===== config.mk =====
export PLATFORM = ihp-sg13g2
export DESIGN_NAME = tx_arbiter
export DESIGN_NICKNAME = d
export VERILOG_FILES = /design/src/rtl/tx_arbiter_pkg.sv /design/src/rtl/tx_arbiter_rr_picker.sv /design/src/rtl/tx_arbiter.sv
export SDC_FILE = /design/constraint.sdc
export NUM_CORES = 1
export LEC_CHECK = 0
export ABC_AREA = 0
export BUFFER_PORTS_ARGS = -buffer_cell sg13g2_buf_2
export CAP_MARGIN = 15
export CORE_UTILIZATION = 50
export CTS_BUF_LIST = sg13g2_buf_16
export CTS_CLUSTER_DIAMETER = 100
export CTS_CLUSTER_SIZE = 6
export DETAILED_ROUTE_END_ITERATION = 7
export PLACE_DENSITY = 0.78
export SLEW_MARGIN = 5
export SYNTH_ARGS = -nofsm -noshare
export SYNTH_HDL_FRONTEND = slang
export SYNTH_SLANG_ARGS = --single-unit

===== constraint.sdc =====
create_clock -name clock -period 1.5 [get_ports clock]
set_clock_uncertainty 0.1 [all_clocks]
set_input_delay 0.225 -clock clock [delete_from_list [all_inputs] [get_ports clock]]
set_output_delay 0.225 -clock clock [all_outputs]
set_load 0.1 [all_outputs]

===== src/rtl/tx_arbiter_pkg.sv =====
// Shared definitions for the UART transmit arbiter.
// Latency: n/a (types and helpers only).
// Backpressure: n/a.
package tx_arbiter_pkg;

  // Controller states; the 2-bit encoding is shared with anything that decodes them.
  typedef enum logic [1:0] {
    ST_IDLE      = 2'd0,
    ST_ISSUE     = 2'd1,
    ST_WAIT_DONE = 2'd2,
    ST_GUARD     = 2'd3
  } arb_state_e;

  // Guard counter width; it must hold GUARD_CYCLES-1 for GUARD_CYCLES up to 15.
  localparam int GUARD_CNT_W = 4;

  // Width of a requester index; a single requester still gets a 1-bit id.
  function automatic int id_width(input int n);
    return (n <= 2) ? 1 : $clog2(n);
  endfunction

endpackage


===== src/rtl/tx_arbiter_rr_picker.sv =====
// Round-robin winner selection over the request vector.
// Latency: combinational.
// Backpressure: none; valid is low when no request is pending.
module rr_picker
  import tx_arbiter_pkg::*;
#(
  parameter int  NUM_REQ = 4,
  localparam int ID_W    = id_width(NUM_REQ)
) (
  input  logic [NUM_REQ-1:0] req,
  input  logic [ID_W-1:0]    last_winner,
  output logic [ID_W-1:0]    winner,
  output logic               valid
);

  // Scan upward from the requester after the last winner, wrapping; first hit wins.
  always_comb begin
    logic [ID_W-1:0] idx;
    winner = '0;
    valid  = 1'b0;
    idx    = '0;
    for (int k = 1; k <= NUM_REQ; k++) begin
      idx = ID_W'((int'(last_winner) + k) % NUM_REQ);
      if (!valid && req[idx]) begin
        winner = idx;
        valid  = 1'b1;
      end
    end
  end

endmodule


===== src/rtl/tx_arbiter.sv =====
// Shares one UART transmitter between NUM_REQ byte requesters, round-robin.
// Latency: send rises the cycle after a grant; ack follows the transmitter dropping txdone by one cycle.
// Backpressure: send held until txdone falls; a guard gap follows every frame before the next grant.
module tx_arbiter
  import tx_arbiter_pkg::*;
#(
  parameter int  NUM_REQ      = 4,
  parameter int  GUARD_CYCLES = 2,
  localparam int ID_W         = id_width(NUM_REQ)
) (
  input  logic                 clock,
  input  logic                 reset,
  input  logic [NUM_REQ-1:0]   req,
  input  logic [8*NUM_REQ-1:0] req_data,
  output logic [NUM_REQ-1:0]   ack,
  output logic [7:0]           txdata,
  output logic                 send,
  input  logic                 txdone,
  output logic [ID_W-1:0]      grant_id,
  output logic                 busy
);

  localparam logic [GUARD_CNT_W-1:0] GUARD_LOAD = GUARD_CNT_W'(GUARD_CYCLES - 1);
  localparam logic [ID_W-1:0]        LAST_RST   = ID_W'(NUM_REQ - 1);

  arb_state_e             state_q, state_d;
  logic [7:0]             txdata_q, txdata_d;
  logic [ID_W-1:0]        grant_id_q, grant_id_d;
  logic [ID_W-1:0]        last_winner_q, last_winner_d;
  logic [GUARD_CNT_W-1:0] guard_cnt_q, guard_cnt_d;
  logic [NUM_REQ-1:0]     ack_q, ack_d;

  logic [ID_W-1:0]        pick_id;
  logic                   pick_vld;
  logic [7:0]             pick_byte;

  rr_picker #(
    .NUM_REQ (NUM_REQ)
  ) u_picker (
    .req         (req),
    .last_winner (last_winner_q),
    .winner      (pick_id),
    .valid       (pick_vld)
  );

  // Byte of the requester the picker currently favours.
  always_comb begin
    pick_byte = 8'h00;
    for (int i = 0; i < NUM_REQ; i++) begin
      if (ID_W'(i) == pick_id) begin
        pick_byte = req_data[8*i +: 8];
      end
    end
  end

  // Next-state logic: grant only when the transmitter is free, hold until it reacts, then guard.
  always_comb begin
    state_d       = state_q;
    txdata_d      = txdata_q;
    grant_id_d    = grant_id_q;
    last_winner_d = last_winner_q;
    guard_cnt_d   = guard_cnt_q;
    ack_d         = '0;
    case (state_q)
      ST_IDLE: begin
        // The byte is latched here so later req/req_data changes cannot disturb it.
        if (txdone && pick_vld) begin
          state_d       = ST_ISSUE;
          txdata_d      = pick_byte;
          grant_id_d    = pick_id;
          last_winner_d = pick_id;
        end
      end
      ST_ISSUE: begin
        // No timeout: send stays up until the transmitter starts the frame.
        if (!txdone) begin
          state_d = ST_WAIT_DONE;
          ack_d   = NUM_REQ'(1) << grant_id_q;
        end
      end
      ST_WAIT_DONE: begin
        if (txdone) begin
          state_d     = ST_GUARD;
          guard_cnt_d = GUARD_LOAD;
        end
      end
      ST_GUARD: begin
        // Covers the transmitter's dead cycle after txdone rises.
        if (guard_cnt_q == '0) begin
          state_d = ST_IDLE;
        end else begin
          guard_cnt_d = guard_cnt_q - GUARD_CNT_W'(1);
        end
      end
      default: begin
        state_d = ST_IDLE;
      end
    endcase
  end

  // State and datapath registers; reset abandons any frame in flight without an ack.
  always_ff @(posedge clock) begin
    if (reset) begin
      state_q       <= ST_IDLE;
      txdata_q      <= 8'h00;
      grant_id_q    <= '0;
      last_winner_q <= LAST_RST;
      guard_cnt_q   <= '0;
      ack_q         <= '0;
    end else begin
      state_q       <= state_d;
      txdata_q      <= txdata_d;
      grant_id_q    <= grant_id_d;
      last_winner_q <= last_winner_d;
      guard_cnt_q   <= guard_cnt_d;
      ack_q         <= ack_d;
    end
  end

  assign ack      = ack_q;
  assign txdata   = txdata_q;
  assign grant_id = grant_id_q;
  assign send     = (state_q == ST_ISSUE);
  assign busy     = (state_q != ST_IDLE);

endmodule

==> results.py, run 1 <==
metrics = {
    "setup_path": {
        "worst_ep_required_time_ns": 1.39,
        "crit_end": "txdata[1]$_SDFFE_PP0P_",
        "worstPathBufferInverterCount": 1,
        "worst-path-stages": 6,
        "reg2reg_depth": 6,
        "cp-startpoint": "last_winner_q[0]$_SDFFE_PP1P_",
        "worst_ep_arrival_time_ns": 1.15,
        "timing.critical_path.cells": "nand2b_1, a21o_1, nand3_1, buf_8, mux2_2, a221oi_1",
        "setup.worst_path.end_class": "register",
        "start_kind": "register",
        "cp_slowest_cell": "sg13g2_dfrbpq_1",
        "critical_path.max_stage_delay_ns": 0.19,
        "path_max_fanout": 8,
        "worst-r2r-setup-slack_ns": 0.24,
        "criticalPathCategory": "reg2reg",
        "top_family_by_delay_on_critical_path": "simple AND/OR/NAND/NOR gates",
        "critical_path.reg2reg.startpoint": "last_winner_q[0]$_SDFFE_PP1P_",
        "critical_path.reg2reg.endpoint": "txdata[1]$_SDFFE_PP0P_",
    },
    "floorplanning": {
        "floorplan.die.width_um": 105,
        "design.portCount": 55,
        "floorplan.tapcells": 0,
        "die_area_um2": 11000,
        "num_rows": 18,
        "floorplan.initialDensity_pct": 51.7,
        "die_h_um": 105,
        "coreArea_um2": 4700,
    },
    "global_routing": {
        "grt_max_degree": 9,
        "antenna_found_initial": 0,
        "gr-usage-all-layers_pct": 6.58,
        "grt_first_pass_wirelength_mm": 7.80,
        "gr-total-overflow": 0,
        "first_global_vias": 1296,
    },
    "cts": {
        "cts_buffer_depth": 2,
        "postCtsSetupRepairBufs": 0,
        "cts_inserted_buffers": 5,
        "post_cts_hold_buffer_count": 0,
        "clkSinkCount": 22,
        "cts.clk_slew.worst_paths_ns": 0.02,
        "ctsRootBufferMaster": "sg13g2_buf_16",
        "cts-htree-levels": 2,
        "worstSkewPairLatency_ns": 0.13,
        "cts_resized": 0,
        "tritoncts_clock_tree": "done",
    },
    "yosys": {
        "area_share_of_the_largest_cell_type_after_synthesis_pct": 44.4,
        "synthFlopType": "sg13g2_dfrbpq_1",
        "seq_area_frac_synth_pct": 44.4,
        "post_synth_instance_area_um2": 2430,
        "post_synth.cell_area_avg_um2": 15.4,
        "synth_area_leader_cell": "sg13g2_dfrbpq_1",
        "synthTopCellsByArea": "sg13g2_dfrbpq_1 44%, sg13g2_inv_1 8.3%, sg13g2_mux2_1 8.2%",
        "synth.distinct_cells": 25,
        "synth.yosys.warnings": 1,
        "ys_seq_elements": 22,
        "netlist_instances": 158,
    },
    "timing": {
        "drv_fanout": 0,
        "timing.final.setup_violations": 0,
        "final_critical_path_setup_slack_ns": 0.243,
        "min_period_over_period_pct": 83.8,
        "period_minus_slack_ns": 1.26,
        "hold-worst-slack_ns": 0.171,
        "max_slew.worst_pin.slew_ns": 0.327,
        "setup_total_negative_slack_ns": 0,
        "slew_headroom_pct": 87.0,
        "max_freq_mhz": 795,
        "timing.final.max_slew_violations": 0,
        "rsz0062_at_grt": "false",
        "finalHoldViolations": 0,
    },
    "status": {
        "outcome": "complete, no violations",
    },
    "route": {
        "metal2Wirelength_mm": 2.74,
        "viasPerCell": 5.04,
        "route.detailed.drc": 0,
        "wl_mm": 4.91,
        "drtAntennaViolNets": 0,
        "detail_route.first_pass.iterations": 4,
        "drt_iter0_drc": 43,
        "routed-via-count": 1219,
        "metal3_length_mm": 2.11,
        "top_routing_layer_used": "Metal4",
        "wl_per_cell_um": 20.3,
        "metal4_wire_length_um": 60,
    },
    "place": {
        "place.gp.congestion": 0.590,
        "post-dp-hpwl_mm": 4.06,
        "preCtsSetupSlack_ns": 0.120,
        "port_buffers": 54,
    },
    "pwr": {
        "power_density_nw_per_um2": 559,
        "vdd_drop_max_mv": 6.90,
        "standby_leakage_power_uw": 0.109,
    },
    "worst_hold_path": {
        "holdCritPathClass": "reg2reg",
    },
    "final_layout": {
        "post_route_cells_drive_above_1_share_pct": 27.7,
        "synthToLayoutAreaGrowth_pct": 35.4,
        "most_common_cell_after_layout_fill_and_taps_aside": "sg13g2_buf_2",
        "design.final.nets": 281,
        "antenna_cells_inserted": 0,
        "layout.cells.most_common_list": "54 x sg13g2_buf_2, 39 x sg13g2_inv_1, 22 x sg13g2_dfrbpq_1, 22 x sg13g2_tiehi, 14 x sg13g2_o21ai_1",
    },
    "flow_run": {
        "cap_viol_max_count": 0,
    },
}
[worst reg2reg max path, stage by stage (launching register included)]
cell and delay (ns):
sg13g2_dfrbpq_1 0.19, sg13g2_nand2b_1 0.09, sg13g2_a21o_1 0.10, sg13g2_nand3_1 0.19, sg13g2_buf_8 0.15, sg13g2_mux2_2 0.14, sg13g2_a221oi_1 0.14
[stage by stage]
step	std cells	utilization [%]	instance area (um2)	total power (uW)
2_1_floorplan	179	-	2590	1100
3_3_place_gp	235	64.9	3050	1170
3_5_place_dp	235	64.9	3050	1180
4_1_cts	242	69.9	3290	1850
5_1_grt	242	69.9	3290	1900
6_report	242	69.9	3290	1840
[state kept, by name, summed over array words and instances, names as in the netlist]
signal and count:
guard_cnt_q 4, grant_id 2, last_winner_q 2, ack 4, txdata 8, state_q 2
[Yosys cell counts (3+ instances only)]
master           count
sg13g2_a221oi_1      8
sg13g2_nand2_1       5
sg13g2_and3_1        3
sg13g2_o21ai_1      14
sg13g2_a21oi_1       9
sg13g2_or2_1         4
sg13g2_nand2b_1      5
sg13g2_nand3_1       3
sg13g2_mux2_1       11
sg13g2_nor2b_1       4
sg13g2_nor2_1       10
sg13g2_dfrbpq_1     22
sg13g2_buf_4         3
sg13g2_mux2_2        5
sg13g2_inv_1        37
sg13g2_nor3_1        4
[how the worst min path moves through the flow]
stage,cells after the start,slack (ns),to,startpoint
final,2,0.17,guard_cnt_q[3]$_SDFFE_PP0P_,guard_cnt_q[3]$_SDFFE_PP0P_
after global routing,2,0.18,guard_cnt_q[3]$_SDFFE_PP0P_,guard_cnt_q[3]$_SDFFE_PP0P_
after CTS,2,0.17,guard_cnt_q[2]$_SDFFE_PP0P_,reset
after detailed placement,2,0.17,guard_cnt_q[3]$_SDFFE_PP0P_,guard_cnt_q[3]$_SDFFE_PP0P_
after global placement,2,0.17,guard_cnt_q[3]$_SDFFE_PP0P_,guard_cnt_q[3]$_SDFFE_PP0P_
after floorplan,2,0.15,guard_cnt_q[3]$_SDFFE_PP0P_,guard_cnt_q[3]$_SDFFE_PP0P_
[report_power, final]
part	total, uW	switching (uW)	internal, uW
registers	852	16.8	835
logic	323	199	124
clock network	665	176	489
[routing by layer]
metal	track usage, %	vias up
Metal1	-	686
Metal2	17.1	517
Metal3	10.2	16
Metal4	0	0
Metal5	0	-
[layout make-up]
| class | count | area (um2) |
|---|---|---|
| tie | 22 | 160 |
| sequential | 22 | 1080 |
| inverter | 37 | 201 |
| clock buffer | 5 | 227 |
| multi-input combinational | 93 | 1050 |
| timing repair buffer | 61 | 564 |
| clock inverter | 2 | 10.9 |
| fill | 236 | 1410 |
[logic make-up (layout without fill, tap and decap cells)]
kind of cell	count (synthesis)	after routing	share of synthesized area [%]
simple gates	44	44	16.4
buf+inv	42	105	12.3
compound gates	33	33	14.3
flops	22	22	44.4
mux	16	16	12.3
other cells	1	22	0.299
Power figures use the tool's default switching activity.
==> run 2: changes to the inputs <==
--- a/config.mk
+++ b/config.mk
@@ -5,7 +5,7 @@
 export SDC_FILE = /design/constraint.sdc
 export NUM_CORES = 1
 export LEC_CHECK = 0
-export ABC_AREA = 0
+export ABC_AREA = 1
 export BUFFER_PORTS_ARGS = -buffer_cell sg13g2_buf_2
 export CAP_MARGIN = 15
 export CORE_UTILIZATION = 50
@@ -13,7 +13,7 @@
 export CTS_CLUSTER_DIAMETER = 100
 export CTS_CLUSTER_SIZE = 6
 export DETAILED_ROUTE_END_ITERATION = 7
-export PLACE_DENSITY = 0.78
+export PLACE_DENSITY = 0.76
 export SLEW_MARGIN = 5
 export SYNTH_ARGS = -nofsm -noshare
 export SYNTH_HDL_FRONTEND = slang
==> constraint.sdc (replaced) <==
create_clock -name clock -period 1.3 [get_ports clock]
set_clock_uncertainty 0.1 [all_clocks]
set_input_delay 0.195 -clock clock [delete_from_list [all_inputs] [get_ports clock]]
set_output_delay 0.195 -clock clock [all_outputs]
set_load 0.1 [all_outputs]
==> results.py, run 2 <==
metrics = {
    "yosys": {
        "synth.most_common_cell": "sg13g2_nand2_1",
        "area_share_of_the_largest_cell_type_after_synthesis_pct": 37.9,
        "post_synth_instance_area_um2": 2840,
        "synth.yosys.warnings": 1,
        "seq_area_frac_synth_pct": 37.9,
        "netlist_top_cells_count": "38 x sg13g2_nand2_1, 33 x sg13g2_nand3_1, 22 x sg13g2_dfrbpq_1, 22 x sg13g2_nor2_1, 21 x sg13g2_inv_1",
        "synthFlopType": "sg13g2_dfrbpq_1",
        "post_synth.cell_area_avg_um2": 12.9,
        "netlist_instances": 221,
        "synth.distinct_cells": 25,
        "synthTopCellsByArea": "sg13g2_dfrbpq_1 38%, sg13g2_nand3_1 11%, sg13g2_nand2_1 9.7%",
        "ys_seq_elements": 22,
        "synth_area_leader_cell": "sg13g2_dfrbpq_1",
    },
    "setup_path": {
        "top_family_by_delay_on_critical_path": "simple AND/OR/NAND/NOR gates",
        "cp-startpoint": "last_winner_q[0]$_SDFFE_PP1P_",
        "critical_path.max_stage_delay_ns": 0.20,
        "worstPathBufferInverterCount": 3,
        "worst_ep_arrival_time_ns": 1.39,
        "critical_path.reg2reg.startpoint": "last_winner_q[0]$_SDFFE_PP1P_",
        "criticalPathCategory": "reg2reg",
        "timing.critical_path.cells": "buf_2, nand2_1, nand2_2, nor2_1, nand4_1, nand2_1, nor2b_2, buf_2, buf_8, nand3_1, nand3_1, nor2b_1, nor2b_1",
        "worst_ep_required_time_ns": 1.22,
        "start_kind": "register",
        "path_max_fanout": 6,
        "setup.worst_path.end_class": "register",
        "cp_slowest_cell": "sg13g2_dfrbpq_2",
    },
    "route": {
        "metal3_length_mm": 2.89,
        "wl_per_cell_um": 18.0,
        "viasPerCell": 4.97,
        "metal2Wirelength_mm": 3.21,
        "drtAntennaViolNets": 0,
        "wl_mm": 6.16,
        "detail_route.first_pass.iterations": 4,
        "routed-via-count": 1704,
        "drt_iter0_drc": 117,
        "route.detailed.drc": 0,
        "metal4_wire_length_um": 57,
    },
    "cts": {
        "cts-htree-levels": 2,
        "clkSinkCount": 22,
        "cts_buffer_depth": 2,
        "ctsRootBufferMaster": "sg13g2_buf_16",
        "tritoncts_clock_tree": "done",
        "post_cts_hold_buffer_count": 0,
        "worstSkewPairLatency_ns": 0.13,
        "cts_inserted_buffers": 5,
        "cts.clk_slew.worst_paths_ns": 0.02,
    },
    "status": {
        "violations": "negative setup slack",
        "outcome": "finished, violations left",
    },
    "floorplanning": {
        "die_h_um": 110,
        "design.portCount": 55,
        "floorplan.tapcells": 0,
        "num_rows": 19,
        "floorplan.initialDensity_pct": 52.8,
        "floorplan.die.width_um": 110,
        "die_area_um2": 12200,
        "coreArea_um2": 5380,
    },
    "place": {
        "port_buffers": 54,
        "post-dp-hpwl_mm": 4.98,
        "place.gp.congestion": 0.585,
        "preCtsSetupSlack_ns": -0.167,
    },
    "timing": {
        "timing.final.max_slew_violations": 0,
        "max_freq_mhz": 680,
        "final_critical_path_setup_slack_ns": -0.171,
        "max_slew.worst_pin.slew_ns": 0.219,
        "period_minus_slack_ns": 1.47,
        "timing.final.setup_violations": 11,
        "rsz0062_at_grt": "true",
        "hold-worst-slack_ns": 0.179,
        "min_period_over_period_pct": 113,
        "drv_fanout": 0,
        "slew_headroom_pct": 91.2,
        "finalHoldViolations": 0,
    },
    "worst_hold_path": {
        "min-delay-start": "guard_cnt_q[3]$_SDFFE_PP0P_",
        "holdCritPathClass": "reg2reg",
    },
    "global_routing": {
        "gr-usage-all-layers_pct": 7.34,
        "grt_max_degree": 9,
        "first_global_vias": 1780,
        "grt_first_pass_wirelength_mm": 9.96,
        "gr-total-overflow": 0,
        "antenna_found_initial": 0,
    },
    "final_layout": {
        "most_common_cell_after_layout_fill_and_taps_aside": "sg13g2_buf_2",
        "sequential_cell_area_um2": 1080,
        "post_route_cells_drive_above_1_share_pct": 30.9,
        "layout.cells.most_common_list": "62 x sg13g2_buf_2, 38 x sg13g2_nand2_1, 33 x sg13g2_nand3_1",
        "design.final.nets": 382,
        "fillers": 257,
        "multi_input_comb_area_um2": 1500,
        "largest_register_ff_count": 8,
        "synthToLayoutAreaGrowth_pct": 42.3,
        "antenna_cells_inserted": 0,
    },
    "pwr": {
        "intPower_uw": 2640,
        "vdd_drop_max_mv": 14.0,
        "power.switching_fraction_pct": 40.5,
        "share_seq_of_total_power_pct": 27.7,
        "power_density_nw_per_um2": 1100,
        "standby_leakage_power_uw": 0.113,
        "p_clk_share_pct": 17.6,
        "comb_power_share_pct": 54.8,
        "power.net_switching_uw": 1790,
    },
    "flow_run": {
        "cap_viol_max_count": 0,
    },
}
==> run 2: path summary, 6_finish.rpt <==
path | to | slack [ns] | cells past startpoint
setup reg to reg | txdata[3]$_SDFFE_PP0P_ | -0.17 | 13
hold / removal | guard_cnt_q[3]$_SDFFE_PP0P_ | 0.18 | 2
hold reg to reg | guard_cnt_q[3]$_SDFFE_PP0P_ | 0.18 | 2
setup / recovery | txdata[3]$_SDFFE_PP0P_ | -0.17 | 13
==> run 2: per-layer routing <==
layer,part of all wire [%],vias to the layer above,track usage [%]
Metal1,-,953,-
Metal2,52,732,17.8
Metal3,47,19,12.2
Metal4,0.93,0,0
Metal5,0,-,0
==> run 2: what timing repair did <==
item                                    in CTS  in global routing
resized for setup                            5                  0
pin swaps                                   11                  0
endpoints found under the setup margin      13                 14
cloned                                       0                  0
setup buffers                               12                  5
==> run 2: layout make-up <==
class / count / share of cell area (%)
Inverter: 25 / 3.90
Multi-Input combinational cell: 167 / 37.0
Clock inverter: 2 / 0.269
Clock buffer: 5 / 5.61
Timing Repair Buffer: 100 / 22.5
Tie cell: 22 / 3.95
Sequential cell: 22 / 26.8
==> run 2: cells by family (layout without fill, tap and decap cells) <==
group,count (synthesis),after routing,synth area share [%]
DFF,22,22,37.9
other,1,22,0.255
and+or+nand+nor,137,137,42.0
AOI/OAI and AO/OA,27,27,8.75
xor gates and xnor gates,3,3,1.53
buffers and inverters,31,132,9.58
==> run 2: per-stage QoR <==
stage / instances / area (um2) / TNS (ns) / utilization, % / power, uW
2_1_floorplan: 242 / 3010 / -5.11 / - / 2900
3_3_place_gp: 319 / 3630 / -1.18 / 67.4 / 3330
3_5_place_dp: 319 / 3630 / -1.35 / 67.4 / 3350
4_1_cts: 338 / 4000 / -0.924 / 74.4 / 4370
5_1_grt: 343 / 4040 / -3.07 / 75.2 / 4720
6_report: 343 / 4040 / -1.33 / 75.2 / 4430
==> run 2: power groups by stage <==
stage               clock network, uW  logic, uW  registers [uW]
finish                            778       2430            1230
floorplan                           0       1270            1630
global route                      823       2660            1240
CTS                               787       2350            1230
detailed placement                  0       2120            1230
global placement                    0       2100            1230
==> run 2: worst min-delay path, stage by stage (launching register included) <==
cell	delay [ns]
sg13g2_dfrbpq_1	0.18
sg13g2_nand2_1	0.04
sg13g2_a21oi_1	0.03
